==> src/rtl/fft_frame_ctrl.sv <==
// Frames a free-running sample stream into FFT_LEN-point Avalon-ST packets for an FFT core.
// Also sequences the core's reset and counts the frames sent to the core and returned by it.
module fft_frame_ctrl #(
  parameter int FFT_LEN    = 1024,
  parameter int DATA_W     = 14,
  parameter int RST_CYCLES = 16,
  parameter int FIFO_DEPTH = 4
) (
  input  logic              clk,
  input  logic              reset_n,
  input  logic              enable_i,
  input  logic [DATA_W-1:0] sample_i,
  input  logic              sample_valid_i,
  input  logic              sink_ready_i,
  input  logic [1:0]        sink_error_i,
  input  logic              source_valid_i,
  input  logic              source_eop_i,
  output logic              fft_reset_n_o,
  output logic              sink_valid_o,
  output logic              sink_sop_o,
  output logic              sink_eop_o,
  output logic [DATA_W-1:0] sink_real_o,
  output logic [DATA_W-1:0] sink_imag_o,
  output logic [15:0]       frames_in_o,
  output logic [15:0]       frames_out_o,
  output logic              busy_o,
  output logic              overflow_o,
  output logic              fault_o
);
  localparam int POS_W = $clog2(FFT_LEN);
  localparam int AW    = $clog2(FIFO_DEPTH);
  localparam int CNT_W = $clog2(RST_CYCLES);

  typedef enum logic [1:0] {HOLD, IDLE, STREAM} state_t;

  state_t            state, state_nxt;
  logic [CNT_W-1:0]  hold_cnt;
  logic [POS_W-1:0]  pos, pos_nxt, wr_cnt;
  logic              stop_q;
  logic [DATA_W-1:0] mem [FIFO_DEPTH];
  logic [AW:0]       wr_ptr, rd_ptr;
  logic [DATA_W-1:0] head;
  logic              fifo_empty, fifo_full;
  logic              err, xfer, stopping, wr_req, load, pop, push, drop, flush;

  assign fifo_empty = (wr_ptr == rd_ptr);
  assign fifo_full  = (wr_ptr[AW] != rd_ptr[AW]) && (wr_ptr[AW-1:0] == rd_ptr[AW-1:0]);

  assign err      = (sink_error_i != 2'b00) && (state != HOLD);
  assign xfer     = sink_valid_o && sink_ready_i;
  assign stopping = (state == STREAM) && (stop_q || !enable_i);
  assign pos_nxt  = xfer ? pos + POS_W'(1) : pos;
  assign flush    = (state == HOLD) || err;

  // An empty FIFO is bypassed so a fresh sample reaches the sink register in one cycle.
  assign head = fifo_empty ? sample_i : mem[rd_ptr[AW-1:0]];
  assign load = !flush && (!fifo_empty || wr_req) && (!sink_valid_o || sink_ready_i);
  assign pop  = load && !fifo_empty;
  assign drop = wr_req && fifo_full && !pop;
  assign push = wr_req && !(fifo_empty && load) && !drop;

  assign busy_o      = (state == STREAM);
  assign sink_imag_o = '0;

  // NOTE: every signal written here gets a default first, so no path can infer a latch.
  always_comb begin
    state_nxt = state;
    wr_req    = 1'b0;
    case (state)
      HOLD: begin
        if (hold_cnt == CNT_W'(RST_CYCLES - 1)) state_nxt = IDLE;
      end
      IDLE: begin
        wr_req = enable_i && sample_valid_i && !err;
        if (err)         state_nxt = HOLD;
        else if (wr_req) state_nxt = STREAM;
      end
      STREAM: begin
        // Once stopping, writes end after the last sample of the current frame.
        wr_req = sample_valid_i && !(stopping && wr_cnt == '0) && !err;
        if (err) state_nxt = HOLD;
        else if (stopping && wr_cnt == '0 && fifo_empty && xfer && sink_eop_o)
          state_nxt = IDLE;
      end
      default: state_nxt = HOLD;
    endcase
  end

  // NOTE: sample storage has no reset; the pointers alone define what is valid.
  always_ff @(posedge clk) begin
    if (push) mem[wr_ptr[AW-1:0]] <= sample_i;
  end

  // NOTE: sequential state uses non-blocking assignments only, so every register
  // samples the pre-edge values regardless of statement order.
  always_ff @(posedge clk or negedge reset_n) begin
    if (!reset_n) begin
      state         <= HOLD;
      hold_cnt      <= '0;
      fft_reset_n_o <= 1'b0;
      wr_ptr        <= '0;
      rd_ptr        <= '0;
      pos           <= '0;
      wr_cnt        <= '0;
      stop_q        <= 1'b0;
      sink_valid_o  <= 1'b0;
      sink_sop_o    <= 1'b0;
      sink_eop_o    <= 1'b0;
      sink_real_o   <= '0;
      frames_in_o   <= '0;
      frames_out_o  <= '0;
      overflow_o    <= 1'b0;
      fault_o       <= 1'b0;
    end else begin
      state         <= state_nxt;
      fft_reset_n_o <= (state_nxt != HOLD);
      hold_cnt      <= (state == HOLD) ? hold_cnt + CNT_W'(1) : '0;
      if (err)  fault_o    <= 1'b1;
      if (drop) overflow_o <= 1'b1;
      if (xfer && sink_eop_o) frames_in_o <= frames_in_o + 16'd1;
      if (state != HOLD && source_valid_i && source_eop_i)
        frames_out_o <= frames_out_o + 16'd1;

      if (flush) begin
        wr_ptr       <= '0;
        rd_ptr       <= '0;
        pos          <= '0;
        wr_cnt       <= '0;
        stop_q       <= 1'b0;
        sink_valid_o <= 1'b0;
        sink_sop_o   <= 1'b0;
        sink_eop_o   <= 1'b0;
        sink_real_o  <= '0;
      end else begin
        if (push) wr_ptr <= wr_ptr + (AW+1)'(1);
        if (pop)  rd_ptr <= rd_ptr + (AW+1)'(1);
        if (wr_req && !drop) wr_cnt <= wr_cnt + POS_W'(1);
        pos    <= pos_nxt;
        stop_q <= (state_nxt == STREAM) && stopping;
        if (load) begin
          sink_valid_o <= 1'b1;
          sink_sop_o   <= (pos_nxt == '0);
          sink_eop_o   <= (pos_nxt == POS_W'(FFT_LEN - 1));
          sink_real_o  <= head;
        end else if (xfer) begin
          sink_valid_o <= 1'b0;
          sink_sop_o   <= 1'b0;
          sink_eop_o   <= 1'b0;
        end
      end
    end
  end
endmodule
==> config.mk <==
export PLATFORM = asap7
export DESIGN_NAME = fft_frame_ctrl
export DESIGN_NICKNAME = d
export VERILOG_FILES = /design/src/rtl/fft_frame_ctrl.sv
export SDC_FILE = /design/constraint.sdc
export NUM_CORES = 1
export LEC_CHECK = 0
export BUFFER_PORTS_ARGS = -buffer_cell BUFx2_ASAP7_75t_R
export CORE_ASPECT_RATIO = 2
export CORE_MARGIN = 1
export CORE_UTILIZATION = 58
export CORNER = TC
export DETAILED_ROUTE_END_ITERATION = 6
export PLACE_DENSITY = 0.81
export SETUP_SLACK_MARGIN = 10.0
export SLEW_MARGIN = 20
export SYNTH_ARGS = -nofsm -noshare
export SYNTH_HDL_FRONTEND = slang
export SYNTH_SLANG_ARGS = --single-unit
==> constraint.sdc <==
# times in ps, capacitances in fF
create_clock -name clk -period 760 [get_ports clk]
set_input_delay 114 -clock clk [delete_from_list [all_inputs] [get_ports clk]]
set_output_delay 114 -clock clk [all_outputs]
set_load 0.5 [all_outputs]
==> impl_metrics.ini, run 1 <==
[die]
placementRows = 69
core-area_sq_um = 174
initial_utilization = 0.589
die_height_microns = 20.8
dieWidth_microns = 11.4
design.portCount = 90
design.die.area_sq_um = 237

[sta]
final.period_utilization = 0.700
maxClockFrequency_mhz = 1880
setup_tns_ps = 0
tightest_slew_ps = 238
finClkSkew_ps = 5.73
final.min_clock_period_ps = 532
setup_viols_final = 0
hold_viol = 0
rsz_0062_raised_after_global_routing = no
finalHoldWorstSlack_ps = 54.0
final_max_slew_viol_count = 0
slew_headroom = 0.257

[global_route]
global_route_wire_length_before_repair_microns = 3120
grt_pass1_vias = 6569
grt_max_degree = 60
globalRouteTotalUtil = 0.100
grt.overflow.total = 0

[synth]
cell_area_after_synthesis_sq_um = 103
yosysUniqueCellTypes = 31
ys_seq_elements = 141
synth.yosys.warnings = 1
postSynthCellCount = 728
syn-mean-instance-area_sq_um = 0.141
seq_area_frac_synth = 0.474

[cells_and_area]
commonest_non_fill_non_tap_cell_in_the_layout = NAND2x1_ASAP7_75t_R
number_of_antenna_repair_diodes = 0
most-common-layout-cells = NAND2x1_ASAP7_75t_R (102), INVx1_ASAP7_75t_R (90), DFFASRHQNx1_ASAP7_75t_R (85), TIEHIx1_ASAP7_75t_R (85), BUFx2_ASAP7_75t_R (76)
area_added_between_synthesis_and_finish_pct = 16.8
final_layout_size_suffix_gt1_frac = 0.328
finalNetCount = 892
finalCoreUtilization = 0.688

[routing]
detailedRoute.firstPassIterationCount = 4
post_drt_via_cell_ratio = 6.63
route.m3.wl_microns = 1110
wirelength_microns = 1900
detail_route.iter0.violations = 142
ant_nets = 0
drt-m2-wl_microns = 595
m4_wirelength_microns = 118
drcViolationCount = 0
route.vias.total = 6763
routed_wire_length_per_instance_microns = 1.86

[cts]
root_buffer = BUFx4_ASAP7_75t_R
cts_tree = done
number_of_h_tree_branching_levels = 4
cts_setup_buffers = 0
tritoncts.num_buffers = 17
cts_hold_repair.buffers = 0
cts-root-to-sink-buffers = 2
worst_setup_hold_path_clk_slew_ps = 17
clkSinkCount = 141
insertion_delay_ps = 85
cts_resized = 0

[status]
status = completed

[power_and_ir_drop]
vdd_drop_max_v = 0.00219
p_leak_nw = 97.8
power_density_nw_per_um2 = 5070

[run]
maxCapViolations = 0

[hold_path]
holdCritPathClass = primary input to asynchronous set/reset pin

[worst_setup_path]
critPathRequiredTime_ps = 819
critical-path-top-delay-family = simple AND/OR/NAND/NOR gates
critical_path.cell_chain = BUFx3, XNOR2x2, AND3x1, AND2x2, AO21x1, NAND2x1, OAI21x1
timing_worst_setup_path_type = register to register
worstPathBufferInverterCount = 1
data_arrival_critical_path_ps = 592
type_of_element_launching_the_critical_path = register
critical-path-max-stage-delay_ps = 85
end_kind = register
critical_path.max_fanout = 59
critPathSlowestCell = AND3x1_ASAP7_75t_R

[placed_design]
io_buffer_count = 75
dpl.hpwl_microns = 1420
gp_routability_congestion = 0.580
kinds of logic (layout without fill, tap and decap cells):
| family | count (synthesis) | after routing | synth area share |
|---|---|---|---|
| and+or+nand+nor | 244 | 244 | 0.216 |
| AOI/OAI and AO/OA | 160 | 160 | 0.173 |
| buffers and inverters | 143 | 200 | 0.0768 |
| DFF | 141 | 141 | 0.474 |
| xor gates and xnor gates | 38 | 38 | 0.0599 |
| other | 2 | 99 | 0.000853 |
report_power, final:
part,total (mW),internal [mW],switching (mW)
sequential,0.234,0.213,0.0208
clock,0.276,0.184,0.0921
combinational,0.0971,0.0578,0.0393
per-stage QoR:
step                power [mW]  area, sq um  setup slack (ps)  std cells
floorplan                0.316          107               393        825
CTS                      0.609          120               240       1020
detailed placement       0.335          113               242        988
global placement         0.333          113               251        988
global route             0.622          120               207       1020
finish                   0.607          120               228       1020
cell usage after synthesis (all sizes together):
master,instances,area share
AO221,1,0.0014
NOR2,7,0.0060
AND5,2,0.0023
TIEHI,1,0.00043
AO32,1,0.0011
AND3,37,0.032
AO211,4,0.0091
OAI21,25,0.028
OR2,14,0.012
INV,90,0.038
DFFHQN,56,0.16
OR4,16,0.016
AND2,22,0.019
OA21,58,0.058
BUF,53,0.038
AOI211,1,0.0017
OA211,46,0.052
XNOR2,29,0.046
AO22,1,0.0013
NAND3,1,0.0016
OR5,11,0.013
NAND2,102,0.087
TIELO,1,0.00043
DFFASRHQN,85,0.31
AO21,23,0.020
XOR2,9,0.014
OR3,27,0.023
AND4,5,0.0050
final cells by class:
cell class,instances,area (sq um)
clock inverters,6,0.758
well taps,138,4.02
flip-flops and latches,141,48.6
inverters,90,3.94
repair buffers,78,5.73
tie cells,99,4.33
clock buffers,26,6.39
multi-input cells,442,46.0
fillers,909,54.3
worst reg2reg max path, stage delays in order (launching register included):
cell and delay [ps]:
DFFASRHQNx1_ASAP7_75t_R 54, BUFx3_ASAP7_75t_R 74, XNOR2x2_ASAP7_75t_R 85, AND3x1_ASAP7_75t_R 86, AND2x2_ASAP7_75t_R 45, AO21x1_ASAP7_75t_R 66
NAND2x1_ASAP7_75t_R 71, OAI21x1_ASAP7_75t_R 27
registers in the layout, indices dropped and copies added, names as in the netlist, 2 cells and up:
register      flops
frames_in_o      16
wr_ptr            3
sink_real_o      14
wr_cnt           10
frames_out_o     16
state             2
hold_cnt          4
pos              10
mem              56
rd_ptr            3
routing by layer:
layer,global-route usage,vias up,part of all wire
M1,-,2589,-
M2,0.184,3725,0.31
M3,0.239,374,0.59
M4,0.0226,75,0.062
M5,0.0355,0,0.038
M6,0,0,0
M7,0,-,0
path summary, 6_finish.rpt:
kind,start,end,slack [ps],depth (start not counted)
max in group asynchronous,reset_n,wr_ptr[0],555,2
hold / removal,reset_n,frames_in_o[5],54,1
min in group clk,overflow_o,overflow_o,56,1
hold reg to reg,overflow_o,overflow_o,56,1
setup / recovery,rd_ptr[0],sink_eop_o,228,7
setup reg to reg,rd_ptr[0],sink_eop_o,228,7
No activity file was read; power rests on OpenSTA's default activity.
==> run 2, diff against run 1 <==
Clock period 760 ps to 510 ps, I/O delays scaled along.
==> run 2 against run 1 <==
- largest cell class unchanged
- flip-flop and latch count unchanged
- global-route usage decreased by 0.14 points
- total power increased by 37%
- cell count increased by 0.39%
- sequential share of layout area increased by 0.39 points
- highest routed layer unchanged
- utilization decreased by 0.66 points
- maximum frequency increased by 22%
- routed wire length decreased by 1.8%
==> impl_metrics.ini, run 2 (synthesis gave the netlist of run 1 again) <==
[sta]
final_max_slew_viol_count = 0
tightest_slew_ps = 187
final.period_utilization = 0.855
maxClockFrequency_mhz = 2290
rsz_0062_raised_after_global_routing = no
slew_headroom = 0.414
final.min_clock_period_ps = 436
setup_tns_ps = 0
finClkSkew_ps = 5.01
setup_viols_final = 0
hold_viol = 0

[worst_setup_path]
timing_worst_setup_path_type = register to register
critPathRequiredTime_ps = 573
rr_worst_depth = 6
r2r_start = state[0]
end_kind = register
regToRegEndpoint = wr_ptr[2]
data_arrival_critical_path_ps = 499
critical_path.max_fanout = 31
cp-endpoint = wr_ptr[2]
crit_start = state[0]
type_of_element_launching_the_critical_path = register
timing.reg2reg.setup_slack_ps = 74

[routing]
detailedRoute.firstPassIterationCount = 3
ant_nets = 0
route.m3.wl_microns = 1090
routed_wire_length_per_instance_microns = 1.82
drcViolationCount = 0
post_drt_via_cell_ratio = 6.58
wirelength_microns = 1870
detail_route.iter0.violations = 172
m4_wirelength_microns = 118
route.vias.total = 6740
drt-m2-wl_microns = 588

[placed_design]
place_area_sq_um = 113
placed_cells = 992
gp_routability_congestion = 0.616
dpl.hpwl_microns = 1380
io_buffer_count = 75

[cells_and_area]
most-common-layout-cells = NAND2x1_ASAP7_75t_R (102), INVx1_ASAP7_75t_R (90), DFFASRHQNx1_ASAP7_75t_R (85), TIEHIx1_ASAP7_75t_R (85), BUFx2_ASAP7_75t_R (76)
layout.filler_cells = 938
multi_input_comb_area_sq_um = 46.0
commonest_non_fill_non_tap_cell_in_the_layout = NAND2x1_ASAP7_75t_R
final_cell_count_no_fill = 1024
largest_reg_flops = 56
finalCoreUtilization = 0.681
finalNetCount = 896
final_std_cell_area_no_fill_sq_um = 119
area_added_between_synthesis_and_finish_pct = 15.7
final_layout_size_suffix_gt1_frac = 0.331
flip_flop_and_latch_area_sq_um = 48.6
number_of_antenna_repair_diodes = 0

[global_route]
global_route_wire_length_before_repair_microns = 3080
grt.overflow.total = 0
grt_max_degree = 59
globalRouteTotalUtil = 0.0987
grt_pass1_vias = 6536

[die]
core-area_sq_um = 174
die_height_microns = 20.8
design.portCount = 90
initial_utilization = 0.589
design.die.area_sq_um = 237
placementRows = 69
dieWidth_microns = 11.4

[cts]
cts-root-to-sink-buffers = 2
cts_resized = 0
insertion_delay_ps = 83
cts_tree = done
worst_setup_hold_path_clk_slew_ps = 14
cts_setup_buffers = 0
clkSinkCount = 141
cts_hold_repair.buffers = 0
tritoncts.num_buffers = 17
number_of_h_tree_branching_levels = 4
root_buffer = BUFx4_ASAP7_75t_R

[hold_path]
holdCritPathClass = primary input to register

[power_and_ir_drop]
vdd_drop_max_v = 0.00258
power_density_nw_per_um2 = 7020
p_leak_nw = 96.3

[status]
status = completed

[run]
maxCapViolations = 0
-- run 2: changes by cell type in the layout (fill, tap and decap cells not counted) --
cell	previous run	this run
BUFx3_ASAP7_75t_R	3	6
BUFx10_ASAP7_75t_R	17	20
BUFx6f_ASAP7_75t_R	0	1
INVx4_ASAP7_75t_R	0	1
INVx3_ASAP7_75t_R	3	4
BUFx24_ASAP7_75t_R	6	1
BUFx4f_ASAP7_75t_R	1	2
INVx6_ASAP7_75t_R	1	0
CKINVDCx5p33_ASAP7_75t_R	1	0
BUFx8_ASAP7_75t_R	0	1
-- run 2: stage by stage --
stage	setup slack (ps)	total power, mW	hold slack, ps
after detailed placement	85.8	0.500	56.9
after global placement	95.0	0.495	56.0
after CTS	76.7	0.836	18.7
final	73.9	0.833	21.4
after floorplan	159	0.471	53.7
after global routing	59.0	0.855	16.8
-- run 2: routing by layer --
metal / global-route usage / vias up / share of wire
M1: - / 2598 / -
M2: 0.187 / 3735 / 0.32
M3: 0.235 / 336 / 0.59
M4: 0.0226 / 71 / 0.063
M5: 0.0300 / 0 / 0.035
M6: 0 / 0 / 0
M7: 0 / - / 0
-- run 2: worst max-delay path, cell delays in order (launching register included) --
cell and delay [ps]:
DFFASRHQNx1_ASAP7_75t_R 80, AOI211x1_ASAP7_75t_R 82, NAND2x1_ASAP7_75t_R 63, AO21x1_ASAP7_75t_R 42, AO211x2_ASAP7_75t_R 86, AND3x1_ASAP7_75t_R 38, AO21x1_ASAP7_75t_R 17
-- run 2: worst min-delay path by stage --
| stage | end | cells past startpoint | start |
|---|---|---|---|
| CTS | stop_q | 3 | enable_i |
| global route | stop_q | 3 | enable_i |
| floorplan | overflow_o | 1 | overflow_o |
| detailed placement | overflow_o | 1 | overflow_o |
| global placement | overflow_o | 1 | overflow_o |
| finish | stop_q | 3 | enable_i |
-- run 2: where the power goes --
| group | internal, mW | total (mW) | switching [mW] | leakage (nW) |
|---|---|---|---|---|
| Sequential | 0.318 | 0.350 | 0.0315 | 25.5 |
| Clock | 0.209 | 0.338 | 0.129 | 8.09 |
| Combinational | 0.0863 | 0.145 | 0.0583 | 62.7 |
-- run 2: area by class of cell --
class                   instances  area share
flip-flops and latches        141       0.409
inverters                      90      0.0332
clock inverters                 6     0.00406
multi-input cells             442       0.388
tie cells                      99      0.0365
repair buffers                 82      0.0518
well taps                     138      0.0339
clock buffers                  26      0.0430
==> run 3, diff against run 2 <==
Settings changed: CELL_PAD_IN_SITES_DETAIL_PLACEMENT set to 0, CELL_PAD_IN_SITES_GLOBAL_PLACEMENT set to 1, CORE_UTILIZATION 58 to 51, PLACE_DENSITY 0.81 to not set, PLACE_DENSITY_LB_ADDON set to 0.1.
Clock period 510 ps to 550 ps, I/O delays scaled along.
==> run 3 against run 2 <==
- critical path depth unchanged
- clock skew increased by 0.95 ps
- die area increased by 12%
- non-clock buffer count decreased by 1
- setup slack improved by 55 ps
- critical path type unchanged
==> impl_metrics.ini, run 3 (synthesis gave the netlist of run 1 again) <==
[status]
status = completed

[sta]
final.period_utilization = 0.766
hold_viol = 0
slew_headroom = 0.402
final_max_slew_viol_count = 0
setup_viols_final = 0
maxClockFrequency_mhz = 2370
finClkSkew_ps = 5.96
tightest_slew_ps = 191
rsz_0062_raised_after_global_routing = no
setup_tns_ps = 0
final.min_clock_period_ps = 421

[cts]
number_of_h_tree_branching_levels = 4
tritoncts.num_buffers = 17
cts-root-to-sink-buffers = 2
worst_setup_hold_path_clk_slew_ps = 16
root_buffer = BUFx4_ASAP7_75t_R
insertion_delay_ps = 86
cts_setup_buffers = 0
cts_resized = 0
cts_hold_repair.buffers = 0
clkSinkCount = 141
cts_tree = done

[worst_setup_path]
timing.reg2reg.setup_slack_ps = 129
critical_path.max_fanout = 31
r2r_start = state[0]
regToRegEndpoint = wr_ptr[2]
data_arrival_critical_path_ps = 485
timing_worst_setup_path_type = register to register
type_of_element_launching_the_critical_path = register
end_kind = register
critPathRequiredTime_ps = 614
rr_worst_depth = 6

[cells_and_area]
final_cell_count_no_fill = 1031
area_added_between_synthesis_and_finish_pct = 15.7
finalNetCount = 895
final_layout_size_suffix_gt1_frac = 0.330
largest_reg_flops = 56
layout.filler_cells = 1079
number_of_antenna_repair_diodes = 0
commonest_non_fill_non_tap_cell_in_the_layout = NAND2x1_ASAP7_75t_R
flip_flop_and_latch_area_sq_um = 48.6
most-common-layout-cells = NAND2x1_ASAP7_75t_R (102), INVx1_ASAP7_75t_R (90), DFFASRHQNx1_ASAP7_75t_R (85), TIEHIx1_ASAP7_75t_R (85), BUFx2_ASAP7_75t_R (75)
multi_input_comb_area_sq_um = 46.0

[die]
design.die.area_sq_um = 265
placementRows = 73
dieWidth_microns = 12.0
design.portCount = 90
core-area_sq_um = 197
die_height_microns = 22.1
initial_utilization = 0.521

[power_and_ir_drop]
p_sw_mw = 0.201
power_density_nw_per_um2 = 6440
clkPwrFrac = 0.403
vdd_drop_max_v = 0.00249
cellInternalPower_mw = 0.563
swShare = 0.263
p_leak_nw = 95.9
share_comb_of_total_power = 0.174
power.sequential.fraction = 0.423

[global_route]
globalRouteTotalUtil = 0.0897
grtUsagem4 = 0.0222
global_route.peak_usage_layer = M3
grt_max_degree = 86
global_route_wire_length_before_repair_microns = 3070
grt_pass1_vias = 6368
grt.overflow.total = 0
global_route.usage.m3 = 0.208
grt_use_m2 = 0.169

[placed_design]
placed_cells = 999
io_buffer_count = 75
gp_routability_congestion = 0.576
dpl.hpwl_microns = 1400

[routing]
route.vias.total = 6629
routed_wire_length_per_instance_microns = 1.85
detail_route.iter0.violations = 172
drcViolationCount = 0
wirelength_microns = 1910
detailedRoute.firstPassIterationCount = 3
ant_nets = 0
post_drt_via_cell_ratio = 6.43

[hold_path]
holdCritPathClass = primary input to asynchronous set/reset pin

[run]
maxCapViolations = 0
run 3: through the flow:
| step | power, mW | util | instance area (sq um) | setup WS (ps) | hold WS (ps) |
|---|---|---|---|---|---|
| after floorplan | 0.437 | - | 107 | 199 | 53.7 |
| after global placement | 0.460 | 0.575 | 113 | 140 | 57.1 |
| after detailed placement | 0.462 | 0.575 | 113 | 133 | 57.4 |
| after CTS | 0.768 | 0.602 | 119 | 127 | 22.8 |
| after global routing | 0.786 | 0.602 | 119 | 109 | 11.8 |
| final | 0.764 | 0.602 | 119 | 129 | 15.3 |
run 3: critical path, stage by stage (launching register included):
cell	delay [ps]
DFFASRHQNx1_ASAP7_75t_R	80
AOI211x1_ASAP7_75t_R	71
NAND2x1_ASAP7_75t_R	57
AO21x1_ASAP7_75t_R	43
AO211x2_ASAP7_75t_R	87
AND3x1_ASAP7_75t_R	37
AO21x1_ASAP7_75t_R	16
run 3: power groups by stage:
stage	combinational [mW]	sequential, mW	clock [mW]
5_1_grt	0.141	0.325	0.321
4_1_cts	0.133	0.323	0.311
3_3_place_gp	0.131	0.329	0
3_5_place_dp	0.133	0.330	0
2_1_floorplan	0.111	0.326	0
6_report	0.133	0.323	0.308
run 3: area by class of cell:
cell class,instances,area share
Timing Repair Buffer,81,0.0510
Tap cell,146,0.0359
Clock buffer,25,0.0414
Inverter,90,0.0332
Tie cell,99,0.0365
Clock inverter,7,0.00455
Sequential cell,141,0.409
Multi-Input combinational cell,442,0.388
run 3: worst max-delay path by stage:
stage                      end  slack (ps)  depth (start not counted)       startpoint
6_report             wr_ptr[2]         129                          6         state[0]
5_1_grt              wr_ptr[2]         109                          6         state[0]
4_1_cts              wr_ptr[2]         127                          6         state[0]
3_5_place_dp         wr_ptr[2]         133                          7  sink_error_i[1]
3_3_place_gp         wr_ptr[2]         140                          7  sink_error_i[1]
2_1_floorplan  frames_in_o[14]         199                          7   frames_in_o[0]
run 3: layer usage:
metal | up-vias | routed length (microns)
M1 | 2597 | -
M2 | 3710 | 646
M4 | 64 | 100
M6 | 0 | 0
M7 | - | 0
M3 | 258 | 1090
M5 | 0 | 73
